==> src/rtl/btn_step_debouncer_if.sv <==
// Button-side signal bundle for the step debouncer.
// The master drives the raw button and the enable.
// The slave (the debouncer) returns the conditioned outputs.
interface btn_step_debouncer_if;
   logic ena;
   logic btn_in;
   logic step_pulse;
   logic btn_level;
   logic repeating;

   modport master (
      output ena,
      output btn_in,
      input  step_pulse,
      input  btn_level,
      input  repeating
   );

   modport slave (
      input  ena,
      input  btn_in,
      output step_pulse,
      output btn_level,
      output repeating
   );
endinterface

==> src/rtl/btn_step_debouncer.sv <==
// Push-button conditioner feeding a counter's count-enable input.
// The raw button passes through a two-flop synchroniser and is debounced.
// A press then produces one-cycle step pulses, and a held button auto-repeats.
// Deasserting ena clears the block exactly like reset, but the synchroniser keeps sampling.
module btn_step_debouncer #(
   parameter int DEB_CYCLES    = 16,
   parameter int REPEAT_DELAY  = 64,
   parameter int REPEAT_PERIOD = 16
) (
   input  logic                 clk,
   input  logic                 rst_n,
   btn_step_debouncer_if.slave  bus
);

   localparam int MAX_A = (DEB_CYCLES > REPEAT_DELAY) ? DEB_CYCLES : REPEAT_DELAY;
   localparam int MAX_P = (MAX_A > REPEAT_PERIOD) ? MAX_A : REPEAT_PERIOD;
   localparam int CW    = $clog2(MAX_P + 1);

   localparam logic [CW-1:0] DEB_LAST = CW'(DEB_CYCLES - 1);
   localparam logic [CW-1:0] DLY_LAST = CW'(REPEAT_DELAY - 1);
   localparam logic [CW-1:0] PER_LAST = CW'(REPEAT_PERIOD - 1);
   localparam logic [CW-1:0] ONE      = CW'(1);

   typedef enum logic [2:0] {
      IDLE,
      DEB_PRESS,
      PRESSED,
      REPEAT,
      DEB_RELEASE
   } state_t;

   state_t        state_q, state_d;
   logic          s1_q, s1_d, s2_q, s2_d;
   logic [CW-1:0] cnt_q, cnt_d;
   logic [CW-1:0] hcnt_q, hcnt_d;
   logic [CW-1:0] rcnt_q, rcnt_d;
   logic          pulse_q, pulse_d;
   logic          level_q, level_d;
   logic          rep_q, rep_d;
   logic          clear;

   // ena low is treated exactly like an active reset
   assign clear = !rst_n || !bus.ena;

   // synchroniser next values: the FSM only ever looks at s2
   always_comb begin
      s1_d = bus.btn_in;
      s2_d = s1_q;
   end

   // synchroniser flops run freely so a reset never loses the current button level
   always_ff @(posedge clk) begin
      s1_q <= s1_d;
      s2_q <= s2_d;
   end

   // state register
   always_ff @(posedge clk) begin
      if (clear) state_q <= IDLE;
      else       state_q <= state_d;
   end

   // next-state logic: a change on s2 always wins over a terminal count
   always_comb begin
      state_d = state_q;
      case (state_q)
         IDLE:        if (s2_q) state_d = DEB_PRESS;
         DEB_PRESS:   if (!s2_q) state_d = IDLE;
                      else if (cnt_q == DEB_LAST) state_d = PRESSED;
         PRESSED:     if (!s2_q) state_d = DEB_RELEASE;
                      else if (hcnt_q == DLY_LAST) state_d = REPEAT;
         REPEAT:      if (!s2_q) state_d = DEB_RELEASE;
         DEB_RELEASE: if (s2_q) state_d = PRESSED;
                      else if (cnt_q == DEB_LAST) state_d = IDLE;
         default:     state_d = IDLE;
      endcase
   end

   // counter and registered-output next values for each state
   always_comb begin
      cnt_d   = cnt_q;
      hcnt_d  = hcnt_q;
      rcnt_d  = rcnt_q;
      pulse_d = 1'b0;
      level_d = level_q;
      rep_d   = rep_q;
      case (state_q)
         IDLE: begin
            if (s2_q) cnt_d = '0;
         end
         DEB_PRESS: begin
            if (s2_q) begin
               if (cnt_q == DEB_LAST) begin
                  hcnt_d  = '0;
                  pulse_d = 1'b1;
                  level_d = 1'b1;
               end else begin
                  cnt_d = cnt_q + ONE;
               end
            end
         end
         PRESSED: begin
            if (!s2_q) begin
               cnt_d = '0;
            end else if (hcnt_q == DLY_LAST) begin
               rcnt_d  = '0;
               pulse_d = 1'b1;
               rep_d   = 1'b1;
            end else begin
               hcnt_d = hcnt_q + ONE;
            end
         end
         REPEAT: begin
            if (!s2_q) begin
               cnt_d = '0;
               rep_d = 1'b0;
            end else if (rcnt_q == PER_LAST) begin
               pulse_d = 1'b1;
               rcnt_d  = '0;
            end else begin
               rcnt_d = rcnt_q + ONE;
            end
         end
         DEB_RELEASE: begin
            // a bounce back high resumes the hold without a new pulse
            if (s2_q) begin
               hcnt_d = '0;
               rep_d  = 1'b0;
            end else if (cnt_q == DEB_LAST) begin
               level_d = 1'b0;
            end else begin
               cnt_d = cnt_q + ONE;
            end
         end
         default: begin
            cnt_d = '0;
         end
      endcase
   end

   // counters and registered outputs, cleared by reset or ena low
   always_ff @(posedge clk) begin
      if (clear) begin
         cnt_q   <= '0;
         hcnt_q  <= '0;
         rcnt_q  <= '0;
         pulse_q <= 1'b0;
         level_q <= 1'b0;
         rep_q   <= 1'b0;
      end else begin
         cnt_q   <= cnt_d;
         hcnt_q  <= hcnt_d;
         rcnt_q  <= rcnt_d;
         pulse_q <= pulse_d;
         level_q <= level_d;
         rep_q   <= rep_d;
      end
   end

   assign bus.step_pulse = pulse_q;
   assign bus.btn_level  = level_q;
   assign bus.repeating  = rep_q;

endmodule

==> src/flat_wrapper.sv <==
// flat-port wrapper written by rule: the top's interface ports become plain ports
module btn_step_debouncer_flat 
#(
   parameter int DEB_CYCLES    = 16,
   parameter int REPEAT_DELAY  = 64,
   parameter int REPEAT_PERIOD = 16
)
  (clk, rst_n, bus_ena, bus_btn_in, bus_step_pulse, bus_btn_level, bus_repeating);
  btn_step_debouncer_if bus_i ();
  input  logic clk;
  input  logic rst_n;
  input wire logic [$bits(bus_i.ena)-1:0] bus_ena;
  input wire logic [$bits(bus_i.btn_in)-1:0] bus_btn_in;
  output wire logic [$bits(bus_i.step_pulse)-1:0] bus_step_pulse;
  output wire logic [$bits(bus_i.btn_level)-1:0] bus_btn_level;
  output wire logic [$bits(bus_i.repeating)-1:0] bus_repeating;
  assign bus_i.ena = bus_ena;
  assign bus_i.btn_in = bus_btn_in;
  assign bus_step_pulse = bus_i.step_pulse;
  assign bus_btn_level = bus_i.btn_level;
  assign bus_repeating = bus_i.repeating;
  btn_step_debouncer #(.DEB_CYCLES(DEB_CYCLES), .REPEAT_DELAY(REPEAT_DELAY), .REPEAT_PERIOD(REPEAT_PERIOD)) u_core (.clk(clk), .rst_n(rst_n), .bus(bus_i));
endmodule
==> config.mk <==
export PLATFORM = ihp-sg13g2
export DESIGN_NAME = btn_step_debouncer_flat
export DESIGN_NICKNAME = d
export VERILOG_FILES = /design/src/rtl/btn_step_debouncer_if.sv /design/src/rtl/btn_step_debouncer.sv /design/src/flat_wrapper.sv
export SDC_FILE = /design/constraint.sdc
export NUM_CORES = 1
export LEC_CHECK = 0
export ABC_AREA = 1
export BUFFER_PORTS_ARGS = -buffer_cell sg13g2_buf_1
export CORE_ASPECT_RATIO = 1.2
export CORE_MARGIN = 25
export CORE_UTILIZATION = 45
export DETAILED_ROUTE_END_ITERATION = 7
export GPL_TIMING_DRIVEN = 0
export PLACE_DENSITY_LB_ADDON = 0.2
export SLEW_MARGIN = 25
export SYNTH_ARGS = -nofsm -noshare
export SYNTH_HDL_FRONTEND = slang
export SYNTH_SLANG_ARGS = --single-unit
==> constraint.sdc <==
create_clock -name clk -period 1.2 [get_ports clk]
set_input_delay 0.12 -clock clk [delete_from_list [all_inputs] [get_ports clk]]
set_output_delay 0.12 -clock clk [all_outputs]
set_load 0.01 [all_outputs]
# Word-level counts from Yosys, hierarchy flattened
# Index checks and enable logic that the tools add are counted.
# word_totals
ff_bits	29
latch_bits	0
ram_bits	0
mem_bits_ro	0
inputBits	4
out_inout_bits	3
wordCells	91
n_memories	0
# op_classes
add_sub_neg	3
multipliers	0
div_mod_pow	0
n_lt_le_gt_ge	0
n_eq_ne	22
shift	0
mux	42
n_bitwise	0
n_reduce_logical	15
# op_table
operator	n
7-bit two-way mux	13
7-bit one-hot mux with 4 select lines	1
3-bit two-way mux	8
7-bit by 1-bit adder with 7-bit output, second input constant	3
7-bit one-hot mux with 3 select lines	1
2-bit by 1-bit != test with 1-bit output, second input constant	8
3-bit one-hot mux with 5 select lines	1
5-bit AND reduction	3
7-bit by 4-bit equality test with 1-bit output, second input constant	2
1-bit two-way mux	14
7-bit one-hot mux with 2 select lines	1
2-bit != test, second input constant	4
4-bit AND reduction	2
7-bit by 6-bit equality test with 1-bit output, second input constant	1
3-bit by 2-bit equality test with 1-bit output, second input constant	2
3-bit != test, second input constant	2
1-bit one-hot mux with 3 select lines	2
6-bit AND reduction	1
3-bit nonzero test	2
2-bit nonzero test	2
3-bit by 1-bit equality test with 1-bit output, second input constant	1
3-bit equality test, second input constant	1
3-bit zero test	1
3-bit by 1-bit != test with 1-bit output, second input constant	1
other kinds (4)	5

# Longest topological paths before layout
# Gate-level depths: netlist of run 1.
# depth
ltp_word	4
ltp_mapped	11
depth_no_buf	11

# Least setup slack after synthesis of run 1
# No wires, ideal clock.
# synth_path
path_type	register -> register
start	register u_core.cnt_q[0]
end	register u_core.hcnt_q[2]
arrival_time_ps	955
slack_ps	123
stages_incl_launch_ff	9
period_less_slack_ps	1077
cell_sequence	dfrbpq_1 > nand2_1 > nor3_2 > nand2_2 > nand2b_2 > nor2b_2 > nand2_2 > o21ai_1 > nor2b_1
# synth_via
elab_chain_len	3
# synth_rtl
item	line	text
start: declaration	btn_step_debouncer.sv:34	logic [CW-1:0] cnt_q, cnt_d;
start signal: assignment	btn_step_debouncer.sv:151	cnt_q <= cnt_d;
7-bit by 4-bit equality test with 1-bit output	btn_step_debouncer.sv:93	if (cnt_q == DEB_LAST) begin
2-bit by 1-bit != test with 1-bit output (no source line)	n/a	
6-bit AND reduction (no source line)	n/a	
end signal: assignment	btn_step_debouncer.sv:152	hcnt_q <= hcnt_d;
end: declaration	btn_step_debouncer.sv:35	logic [CW-1:0] hcnt_q, hcnt_d;
# Every way passes these cells.
# A chain may end at the register's enable or synchronous reset.

# Worst setup path in the final report of run 1
# layout_path
start	register u_core.state_q[1]
end	register u_core.hcnt_q[4]
# layout_via
elab_chain_len	3
elab_cells_between_ends	11
cone_classes	eq/ne: 8; mux: 1; reduce/logical: 2
# layout_rtl
item	line	text
start: declaration	btn_step_debouncer.sv:32	state_t state_q, state_d;
start signal: assignment	btn_step_debouncer.sv:60	else state_q <= state_d;
3-bit by 1-bit equality test with 1-bit output, or another cell as far along	btn_step_debouncer.sv:87	case (state_q)
2-bit by 1-bit != test with 1-bit output (no source line), or another cell as far along	n/a	
6-bit AND reduction (no source line)	n/a	
# Several ways; a longest one is shown, not always the timed one.

==> results of run 1 <==
state kept, by name, summed over array words and instances, names as in the netlist:
signal / flops
u_core.bus.btn_level: 1
u_core.bus.repeating: 1
u_core.bus.step_pulse: 1
u_core.cnt_q: 7
u_core.hcnt_q: 7
u_core.rcnt_q: 7
u_core.s1_q: 1
u_core.s2_q: 1
u_core.state_q: 3
final timing paths:
| kind | slack [ns] | cells past startpoint | end |
|---|---|---|---|
| min | 0.18 | 5 | u_core.bus.btn_level$_SDFFE_PP0P_ |
| min reg2reg | 0.20 | 0 | u_core.s2_q$_DFF_P_ |
| max reg2reg | -0.05 | 10 | u_core.hcnt_q[4]$_SDFFE_PP0P_ |
| max | -0.05 | 10 | u_core.hcnt_q[4]$_SDFFE_PP0P_ |
cell type report:
class	count	area share (%)
inverter	28	4.45
clock inverter	3	0.422
timing repair buffer	66	13.2
multi-input combinational	143	35.8
tie	29	5.44
buffer	1	0.188
sequential	29	37.1
clock buffer	9	3.38
cells in the mapped netlist, types with 2 or more instances:
cell type | number | area, µm²
dfrbpq_1 | 29 | 1420
nand2_1 | 28 | 203
inv_1 | 25 | 136
nor2_1 | 20 | 145
a21oi_1 | 18 | 163
nor3_1 | 15 | 136
nand3_1 | 12 | 109
o21ai_1 | 11 | 99.8
nor2b_1 | 10 | 90.7
nand2_2 | 6 | 65.3
nor3_2 | 4 | 65.3
inv_2 | 3 | 21.8
nand4_1 | 3 | 32.7
nor2_2 | 3 | 32.7
nor2b_2 | 3 | 38.1
xnor2_1 | 3 | 43.5
and2_1 | 2 | 18.1
layer usage:
layer | global-route usage [%] | routed length [µm]
Metal5 | 0 | 0
Metal4 | 0 | 295
Metal3 | 5.21 | 1750
Metal2 | 10.5 | 3190
timing repair:
action / CTS / global route
gates cloned: 0 / 0
setup endpoints to repair: 17 / 24
pin swaps: 8 / 20
hold buffers: 1 / 0
hold endpoints to repair: 1 / 0
setup buffers: 9 / 47
gates resized for setup: 6 / 32
through the flow:
| step | power [W] | worst slack [ns] | hold WS, ns |
|---|---|---|---|
| final | 0.00199 | -0.0543 | 0.184 |
| after global placement | 0.00146 | -0.0758 | 0.186 |
| after floorplan | 0.00143 | 0.123 | 0.152 |
| after global routing | 0.00207 | -0.114 | 0.190 |
| after CTS | 0.00198 | -0.00636 | 0.172 |
| after detailed placement | 0.00146 | -0.143 | 0.187 |
power by group through the flow:
| stage | Sequential (W) | Combinational (W) | Clock, W |
|---|---|---|---|
| finish | 0.00133 | 0.000161 | 0.000503 |
| global route | 0.00133 | 0.000179 | 0.000563 |
| CTS | 0.00133 | 0.000128 | 0.000523 |
| detailed placement | 0.00134 | 0.000119 | 0 |
| global placement | 0.00134 | 0.000117 | 0 |
| floorplan | 0.00134 | 0.0000943 | 0 |
worst max-delay path, delay by kind of cell (launching register included):
kind,cells,cell delay (ns)
DFF,1,0.22
AOI/OAI and AO/OA,3,0.30
and+or+nand+nor,4,0.44
buffers and inverters,3,0.19
cells by family after synthesis:
kind of cell / count (synthesis)
AO/OA/AOI/OAI: 30
XOR/XNOR: 3
buffers and inverters: 29
flip-flops: 29
other: 1
AND/OR/NAND/NOR: 110
==> results.md, run 1 <==
- Register area: 1440 µm²
- Detailed Place HPWL: 3320 µm
- Drt pass-1 iters: 4
- Clock Skews: 0.00287 ns
- Netlist cell types: 24
- Share of layout cells above drive strength 1: 20.5%
- Placed Cells: 239
- Sinks on Clock Net: 29
- Via Count: 1,567
- Top FF cell, synth: dfrbpq_1
- Num tapcells: 0
- CORE AREA: 6030 µm²
- Footprint of the multi-input gates: 1390 µm²
- Failing checks: setup timing
- Worst vdd ir: 0.00474 V
- Routability cong.: 0.442
- Max-Cap Viols: 0
- Clock power frac: 25.2%
- CTS clock-pin slew for the worst setup and hold paths: 0.04 ns
- Commonest non-fill, non-tap cells in the layout: buf_1 (62), tiehi (29), inv_1 (26), nand2_1 (24), dfrbpq_1 (20)
- Simple-gate share of the synthesized area: 34.0%
- Post-DP Area: 3160 µm²
- XOR/XNOR Fraction of Synth Area: 1.50%
- Critical Path Start Type: flip-flop
- Max-Slew Margin vs Limit: 88.9%
- Worst Max-Slew Pin Slew: 0.279 ns
- FF-to-FF Start: u_core.state_q[1]$_SDFFE_PP0P_
- P per Cell Area: 515 nW/µm²
- Max Root-Sink Buffers: 2
- Critical path class: flip-flop to flip-flop
- Port bufs: 6
- Drc violations: 0
- Final Non-Filler Cells: 308
- Final setup TNS: -0.0917 ns
- Synthesized flop and latch total: 29
- Max-fanout violation count: 0
- Reg power frac: 66.7%
- YS warnings: 1
- RSZ-0062 raised after global routing: true
- Mapped cell area: 2890 µm²
- Clk Latency, worst-skew pair: 0.22 ns
- Hold Path Origin: rst_n
- Wire per inst: 17.0 µm
- CTS root buf: buf_4
- Internal cell power: 0.00167 W
- Initial antenna violation count: 0
- Pleak: 150 nW
- Inserted Clock Buffers: 9
- Hold crit path type: input port to flip-flop
- Status: finished with violations
- Crit path max-delay cell type: dfrbpq_2
- CP Capture Type: flip-flop
- Slowest stage delay, CP: 0.22 ns
- Total global-route track usage: 3.77%
- Rows: 22
- Fill cell count: 329
- P&R area growth vs syn: 33.7%
- CP arrival: 1.35 ns
- Sw Ratio: 16.4%
- ANT cells: 0
- Main combinational cell family by area after synthesis: simple AND/OR/NAND/NOR gates
- Post-route ant nets: 0
- Finished Core Util: 64.2%
- GR Overflow Total: 0
- Pin count of the biggest net entering global routing: 9
- Syn Inst Count: 202
- Commonest non-fill, non-tap cell in the layout: buf_1
- TritonCTS clock tree: built
- Gate power share: 8.1%
- Global-route wire length before repair: 7290 µm
- Die Wd: 123 µm
- Vias in the first global route: 1,318
- Compound-Gate Fraction of Synth Area: 9.47%
- Max Clk Rate: 797 MHz
- Worst setup startpoint: u_core.state_q[1]$_SDFFE_PP0P_
- Fin worst setup slack: -0.0543 ns
- Avg Cell Area, Syn: 14.3 µm²
- Drt total wl: 5230 µm
- Period utilisation layout: 105%
- Detailed Route Iter0 Violations: 96
- Slew Viols, Final: 0
- Final layout net count: 311
- CP Max Fanout: 7
- H-tree depth: 3
- Via density: 5.09
- Initial Util: 48.0%
- Switching power: 0.000326 W
- Final instance area: 3870 µm²
- Die Y: 138 µm
- Period minus WS final: 1.25 ns
- Worst EP required: 1.29 ns
- Seq/Total Area, Yosys: 49.1%
- Final setup vio count: 4
- Final Hold Violating Endpoints: 0
- Mux contribution to synthesized area: 0%
- Crit-path cells: inv_4 > nor2_2 > inv_2 > nor2_2 > o21ai_1 > nor2b_2 > nand2_2 > buf_1 > o21ai_1 > a21oi_1
- Ports: 7
- Die area: 17,000 µm²
Power figures use the tool's default switching activity.
==> run 2, diff against run 1 <==
--- a/config.mk
+++ b/config.mk
@@ -6,11 +6,11 @@
 export NUM_CORES = 1
 export LEC_CHECK = 0
 export ABC_AREA = 1
-export BUFFER_PORTS_ARGS = -buffer_cell sg13g2_buf_1
 export CORE_ASPECT_RATIO = 1.2
 export CORE_MARGIN = 25
 export CORE_UTILIZATION = 45
 export DETAILED_ROUTE_END_ITERATION = 7
+export DONT_BUFFER_PORTS = 1
 export GPL_TIMING_DRIVEN = 0
 export PLACE_DENSITY_LB_ADDON = 0.2
 export SLEW_MARGIN = 25
==> constraint.sdc (replaced) <==
create_clock -name clk -period 1.3 [get_ports clk]
set_input_delay 0.13 -clock clk [delete_from_list [all_inputs] [get_ports clk]]
set_output_delay 0.13 -clock clk [all_outputs]
set_load 0.01 [all_outputs]
==> run 2 against run 1 <==
  * The flow now finishes without violations
  * Design area down 10%
  * Worst setup slack better by 0.12 ns
  * Clock skew up 0.00059 ns
  * Sequential share of layout area is 4.0 points higher
  * Count of clock-buffer cells in the layout unchanged
  * Flip-flop and latch count is the same
  * Utilization decreased by 6.6 points
  * Critical path type unchanged
  * Critical endpoint is now u_core.hcnt_q[2]$_SDFFE_PP0P_
  * Largest cell class unchanged
  * Highest routed layer unchanged
==> results.md, run 2 (synthesis results as in run 1) <==
- Worst vdd ir: 0.00370 V (-22%)
- FF-to-FF Start: u_core.state_q[1]$_SDFFE_PP0P_
- Max-fanout violation count: 0 (unchanged)
- Detailed Route Iter0 Violations: 144 (+50%)
- Final hold slack: 0.126 ns (-0.0588 ns)
- Wire per inst: 17.5 µm (+3.1%)
- Worst Path Buf+Inv: 2 (-1)
- DP Worst Slack: 0.00528 ns (+0.148 ns)
- Worst EP required: 1.40 ns (+0.11 ns)
- Final setup vio count: 0 (-4)
- Internal cell power: 0.00153 W (-8.6%)
- Max Root-Sink Buffers: 2 (unchanged)
- Via Count: 1,391 (-11%)
- Total power: 0.00183 W (-8.2%)
- Top Registers: u_core.cnt_q (7), u_core.hcnt_q (7), u_core.rcnt_q (7)
- CP Max Fanout: 7 (unchanged)
- Drc violations: 0 (unchanged)
- Hold crit path type: input port to flip-flop
- Rows: 22 (unchanged)
- Num tapcells: 0 (unchanged)
- GR Overflow Total: 0 (unchanged)
- Commonest non-fill, non-tap cells in the layout: tiehi (29), inv_1 (27), nand2_1 (27), dfrbpq_1 (24), buf_1 (23)
- Sw Ratio: 16.7% (+0.30 points)
- Switching power: 0.000305 W (-6.5%)
- Port bufs: 0 (-6)
- Status: complete, no violations
- Critical Path Start Type: flip-flop
- Max Clk Rate: 812 MHz (+1.8%)
- Post-DP Area: 3120 µm² (-1.4%)
- Total global-route track usage: 3.84% (+0.064 points)
- Reg power frac: 67.0% (+0.3 points)
- Clock Skews: 0.00346 ns (+0.000590 ns)
- Share of layout cells above drive strength 1: 15.8% (-4.7 points)
- Vias in the first global route: 1,270 (-3.6%)
- CP endpoint: u_core.hcnt_q[2]$_SDFFE_PP0P_
- Sinks on Clock Net: 29 (unchanged)
- CP arrival: 1.34 ns (about the same)
- Period utilisation layout: 94.8% (-9.8 points)
- H-tree depth: 3 (unchanged)
- Detailed Place HPWL: 3250 µm (-2.0%)
- Initial antenna violation count: 0 (unchanged)
- P per Cell Area: 527 nW/µm² (+2.2%)
- Pin count of the biggest net entering global routing: 9 (unchanged)
- CTS root buf: buf_4
- Worst r2r path cells: 9 (-1)
- Final Hold Violating Endpoints: 0 (unchanged)
- Global-route wire length before repair: 7190 µm (-1.3%)
- P&R area growth vs syn: 20.1%
- Critical path class: flip-flop to flip-flop
- CORE AREA: 6030 µm² (unchanged)
- CP Capture Type: flip-flop
- Worst Max-Slew Pin Slew: 0.253 ns (-0.0265 ns)
- Worst R2R End: u_core.hcnt_q[2]$_SDFFE_PP0P_
- CTS clock-pin slew for the worst setup and hold paths: 0.04 ns (about the same)
- Max-Cap Viols: 0 (unchanged)
- TritonCTS clock tree: built
- Die area: 17,000 µm² (unchanged)
- Via density: 5.23 (+2.8%)
- Drt pass-1 iters: 4 (unchanged)
- Pleak: 165 nW (+10%)
- Inserted Clock Buffers: 9 (unchanged)
- Commonest non-fill, non-tap cell in the layout: tiehi
- Post-route ant nets: 0 (unchanged)
- Initial Util: 48.0% (unchanged)
- Routability cong.: 0.442 (about the same)
- Crit path depth: 9 (-1)
- Die Y: 138 µm (unchanged)
- Slew Viols, Final: 0 (unchanged)
- Crit-path cells: inv_2 > nor2_2 > inv_2 > nor2_2 > o21ai_1 > nor2b_2 > nand2_2 > o21ai_1 > nor2b_1
- RSZ-0062 raised after global routing: true
- Period minus WS final: 1.23 ns (-0.0223 ns)
- ANT cells: 0 (unchanged)
- Final instance area: 3470 µm² (-10%)
- Final setup TNS: 0 ns (+0.0917 ns)
- Crit-path leading delay family: simple AND/OR/NAND/NOR gates
- Crit path max-delay cell type: dfrbpq_1
- Drt total wl: 4660 µm (-11%)
- Ports: 7 (unchanged)
- Slowest stage delay, CP: 0.22 ns (about the same)
- Die Wd: 123 µm (unchanged)
- Worst setup startpoint: u_core.state_q[1]$_SDFFE_PP0P_
- Clk Latency, worst-skew pair: 0.22 ns (about the same)
- Clock power frac: 26.1% (+0.9 points)
- Fin worst setup slack: 0.0680 ns (+0.122 ns)
- Final layout net count: 269 (-14%)
- Gate power share: 6.9% (-1.2 points)
- Setup slack, reg-to-reg: 0.07 ns (+0.12 ns)
- Max-Slew Margin vs Limit: 89.9% (+1.1 points)
==> run 2: cell types whose count changed in the layout (fill, tap and decap cells not counted), moves of 3 or more <==
cell and delta:
dfrbpq_1 +4, nor2_1 +5, nand2_2 -3, nand2_1 +3, buf_2 -3, buf_1 -39
dfrbpq_2 -4, inv_4 -3, nor2_2 -5
==> run 2: worst min path at each step <==
stage / from / end / slack, ns / depth (start not counted)
after global routing: rst_n / u_core.bus.btn_level$_SDFFE_PP0P_ / 0.15 / 4
final: rst_n / u_core.bus.btn_level$_SDFFE_PP0P_ / 0.13 / 4
after floorplan: bus_btn_in / u_core.s1_q$_DFF_P_ / 0.16 / 0
after CTS: rst_n / u_core.bus.btn_level$_SDFFE_PP0P_ / 0.12 / 4
after detailed placement: bus_btn_in / u_core.s1_q$_DFF_P_ / 0.16 / 0
after global placement: bus_btn_in / u_core.s1_q$_DFF_P_ / 0.16 / 0
==> run 2: repair_timing <==
item | in CTS | in global routing
endpoints found under the setup margin | 2 | 21
resized for setup | 1 | 13
setup buffers | 0 | 20
hold buffers | 1 | 0
pin swaps | 1 | 12
hold endpoints to repair | 1 | 0
==> run 2: per-stage QoR <==
stage	util, %	instances
after global routing	57.6	266
after detailed placement	51.7	233
after CTS	54.5	246
final	57.6	266
after floorplan	-	230
after global placement	51.4	230
==> run 2: routing by layer <==
layer / GRT usage (%) / wire (µm) / vias up
Metal2: 11.1 / 2820 / 578
Metal4: 0 / 222 / 0
Metal3: 4.98 / 1620 / 37
Metal1: - / - / 776
Metal5: 0 / 0 / -
==> run 2: tightest hold or removal path, cell delays in order <==
cell and delay [ns]:
nand2_1 0.03, inv_1 0.07, o21ai_1 0.05, a21oi_1 0.03
==> run 2: final cells by class <==
type	instances	area, µm²
clock inverters	3	16.3
multi-input cells	143	1330
repair buffers	24	191
flip-flops and latches	29	1430
clock buffers	9	131
plain buffers	1	7.26
inverters	28	160
tie cells	29	210
fillers	372	2550
==> run 2: power groups by stage <==
stage	Clock [W]	Combinational, W	Sequential (W)
4_1_cts	0.000497	0.000110	0.00122
3_3_place_gp	0	0.000105	0.00124
3_5_place_dp	0	0.000107	0.00124
5_1_grt	0.000530	0.000142	0.00123
6_report	0.000477	0.000126	0.00123
2_1_floorplan	0	0.0000871	0.00124
==> run 3, diff against run 2 <==
--- a/config.mk
+++ b/config.mk
@@ -5,8 +5,6 @@
 export SDC_FILE = /design/constraint.sdc
 export NUM_CORES = 1
 export LEC_CHECK = 0
-export ABC_AREA = 1
-export CORE_ASPECT_RATIO = 1.2
 export CORE_MARGIN = 25
 export CORE_UTILIZATION = 45
 export DETAILED_ROUTE_END_ITERATION = 7
==> run 3 against run 2 <==
  * Utilization is 0.25 points lower
  * Total power is 4.7% lower
  * Cell count is 0.38% higher
  * Clock power is 2% lower
  * Largest power group unchanged
==> results.md, run 3 <==
- Hold Path Sink: u_core.rcnt_q[4]$_SDFFE_PP0P_
- Seq/Total Area, Yosys: 46.7% (-2.4 points)
- Initial Util: 47.0% (-1.0 points)
- Hold crit path type: input port to flip-flop
- Max Root-Sink Buffers: 2 (unchanged)
- Synth cell count leaders: dfrbpq_1 (29), nor2_1 (22), a21oi_1 (21)
- Worst EP required: 1.41 ns (about the same)
- Share of layout cells above drive strength 1: 15.0% (-0.81 points)
- Slew Viols, Final: 0 (unchanged)
- CP Max Fanout: 7 (unchanged)
- Die area: 17,500 µm² (+3.0%)
- Most common cell in the netlist: dfrbpq_1
- CP Capture Type: flip-flop
- P&R area growth vs syn: 22.1%
- Pleak: 183 nW (+11%)
- Inserted Clock Buffers: 9 (unchanged)
- Mapped cell area: 3040 µm² (+5.2%)
- Final setup vio count: 0 (unchanged)
- H-tree depth: 3 (unchanged)
- Max-Cap Viols: 0 (unchanged)
- Detailed Route Iter0 Violations: 97 (-33%)
- Initial antenna violation count: 0 (unchanged)
- Pin count of the biggest net entering global routing: 9 (unchanged)
- Worst Max-Slew Pin Slew: 0.211 ns (-0.0416 ns)
- Yosys top cell area share: 46.7% (-2.4 points)
- Final setup TNS: 0 ns (unchanged)
- Global-route wire length before repair: 8580 µm (+19%)
- Drt total wl: 5320 µm (+14%)
- Vias in the first global route: 1,523 (+20%)
- P per Cell Area: 469 nW/µm² (-11%)
- CTS clock-pin slew for the worst setup and hold paths: 0.04 ns (about the same)
- Routability cong.: 0.480 (+8.6%)
- Die Y: 132 µm (-4.1%)
- Port bufs: 0 (unchanged)
- Placed Cells: 238 (+2.1%)
- TritonCTS clock tree: built
- Worst R2R End: u_core.hcnt_q[2]$_SDFFE_PP0P_
- CTS root buf: buf_4
- Clk Latency, worst-skew pair: 0.22 ns (about the same)
- Cell taking the most area after synthesis: dfrbpq_1
- Period minus WS final: 1.24 ns (+0.0123 ns)
- YS warnings: 1 (unchanged)
- Commonest non-fill, non-tap cells in the layout: tiehi (29), dfrbpq_1 (24), nor2_1 (22), a21oi_1 (21)
- Footprint of the multi-input gates: 1550 µm² (+16%)
- Worst vdd ir: 0.00425 V (+15%)
- Top FF cell, synth: dfrbpq_1
- Total global-route track usage: 4.31% (+0.47 points)
- Final instance area: 3720 µm² (+7.0%)
- Critical Path Start Type: flip-flop
- Largest cells by area after synthesis: dfrbpq_1 (47%), a21oi_1 (6.3%), nor2_1 (5.2%)
- ANT cells: 0 (unchanged)
- GR Overflow Total: 0 (unchanged)
- Avg Cell Area, Syn: 15.0 µm² (+4.7%)
- CP arrival: 1.35 ns (about the same)
- Finished Core Util: 57.4% (-0.25 points)
- Max-Slew Margin vs Limit: 91.6% (+1.7 points)
- Ports: 7 (unchanged)
- Post-DP Area: 3300 µm² (+5.8%)
- Max-fanout violation count: 0 (unchanged)
- Clock Skews: 0.00436 ns (+0.000902 ns)
- Syn Inst Count: 203 (+0.50%)
- Critical path class: flip-flop to flip-flop
- Worst setup startpoint: u_core.cnt_q[5]$_SDFFE_PP0P_
- FF-to-FF Start: u_core.cnt_q[5]$_SDFFE_PP0P_
- Netlist cell types: 32 (+33%)
- Status: complete, no violations
- Final Hold Violating Endpoints: 0 (unchanged)
- Period utilisation layout: 95.7% (+0.94 points)
- Hold Path Origin: rst_n
- Commonest non-fill, non-tap cell in the layout: tiehi
- Post-route ant nets: 0 (unchanged)
- Via Count: 1,570 (+13%)
- Top Registers: u_core.cnt_q (7), u_core.hcnt_q (7), u_core.rcnt_q (7)
- Sinks on Clock Net: 29 (unchanged)
- Drc violations: 0 (unchanged)
- Hold depth: 2 (-2)
- Setup slack, reg-to-reg: 0.06 ns (about the same)
- Detailed Place HPWL: 3800 µm (+17%)
- Rows: 21 (-4.5%)
- RSZ-0062 raised after global routing: true
- Final layout net count: 270 (+0.37%)
- Die Wd: 132 µm (+7.3%)
- Num tapcells: 0 (unchanged)
- Final Non-Filler Cells: 267 (+0.38%)
- Drt pass-1 iters: 4 (unchanged)
- Max Clk Rate: 804 MHz (-0.98%)
- Wire per inst: 19.9 µm (+14%)
- Fill cell count: 389 (+4.6%)
- Worst r2r path cells: 7 (-2)
- Synthesized flop and latch total: 29 (unchanged)
- Via density: 5.88 (+12%)
- Register area: 1430 µm² (unchanged)
- CORE AREA: 6480 µm² (+7.5%)
[run 3: cell types whose count changed in the layout (fill, tap and decap cells not counted), sizes merged, moves of 4 or more]
cell / before / now
or2: 0 / 4
nor3: 19 / 13
o21ai: 11 / 15
buf: 33 / 39
nor4: 1 / 5
and4: 0 / 4
xor2: 0 / 5
nor2b: 13 / 4
nand2: 34 / 14
inv: 31 / 16
[run 3: timing repair]
| item | in CTS | in global routing |
|---|---|---|
| hold buffers | 1 | 0 |
| setup endpoints to repair | 18 | 18 |
| endpoints found under the hold margin | 1 | 0 |
| setup buffers | 6 | 10 |
| pin swaps | 4 | 6 |
| resized for setup | 5 | 19 |
[run 3: per-stage QoR]
step	total power [W]	worst slack, ns	hold WS (ns)
floorplan	0.00126	0.107	0.162
detailed placement	0.00127	-0.182	0.162
global route	0.00181	-0.0196	0.00214
global placement	0.00127	-0.133	0.162
CTS	0.00175	-0.0323	0.00433
finish	0.00174	0.0557	0.0110
[run 3: worst max-delay path, cell delays in order (launching register included)]
cell and delay [ns]:
dfrbpq_1 0.19, or3_1 0.22, or2_1 0.12, buf_1 0.13
nor3_2 0.14, or2_1 0.10, buf_2 0.11, a21o_1 0.11
[run 3: how the worst max path moves through the flow]
stage	end	slack [ns]	cells past startpoint
floorplan	u_core.rcnt_q[4]$_SDFFE_PP0P_	0.11	5
global placement	u_core.rcnt_q[4]$_SDFFE_PP0P_	-0.13	5
detailed placement	u_core.cnt_q[3]$_SDFFE_PP0P_	-0.18	7
CTS	u_core.cnt_q[3]$_SDFFE_PP0P_	-0.03	6
global route	u_core.cnt_q[1]$_SDFFE_PP0P_	-0.02	7
finish	u_core.hcnt_q[2]$_SDFFE_PP0P_	0.06	7
[run 3: area by class of cell]
cell class	instances	area share [%]
clock buffers	9	3.51
tie cells	29	5.66
plain buffers	7	1.66
inverters	13	1.90
flip-flops and latches	29	38.5
repair buffers	24	6.73
clock inverters	3	0.439
multi-input cells	153	41.6
[run 3: kinds of logic (layout without fill, tap and decap cells)]
family                    Yosys count  count (layout)  synth area share [%]
other                               1              29                 0.238
xor gates and xnor gates            8               8                  3.81
DFF                                29              29                  46.7
AOI/OAI and AO/OA                  45              45                  14.5
muxes                               1               1                 0.596
buffers and inverters              20              56                  4.29
and+or+nand+nor                    99              99                  29.9
[run 3: power by group]
part	switching, W	internal, W
combinational	0.0000433	0.0000215
clock	0.000208	0.000259
sequential	0.00000214	0.00121
[run 3: layer usage]
metal	wire length (µm)	GRT usage [%]
Metal3	2280	6.89
Metal4	124	0.105
Metal2	2910	10.7
Metal5	0	0
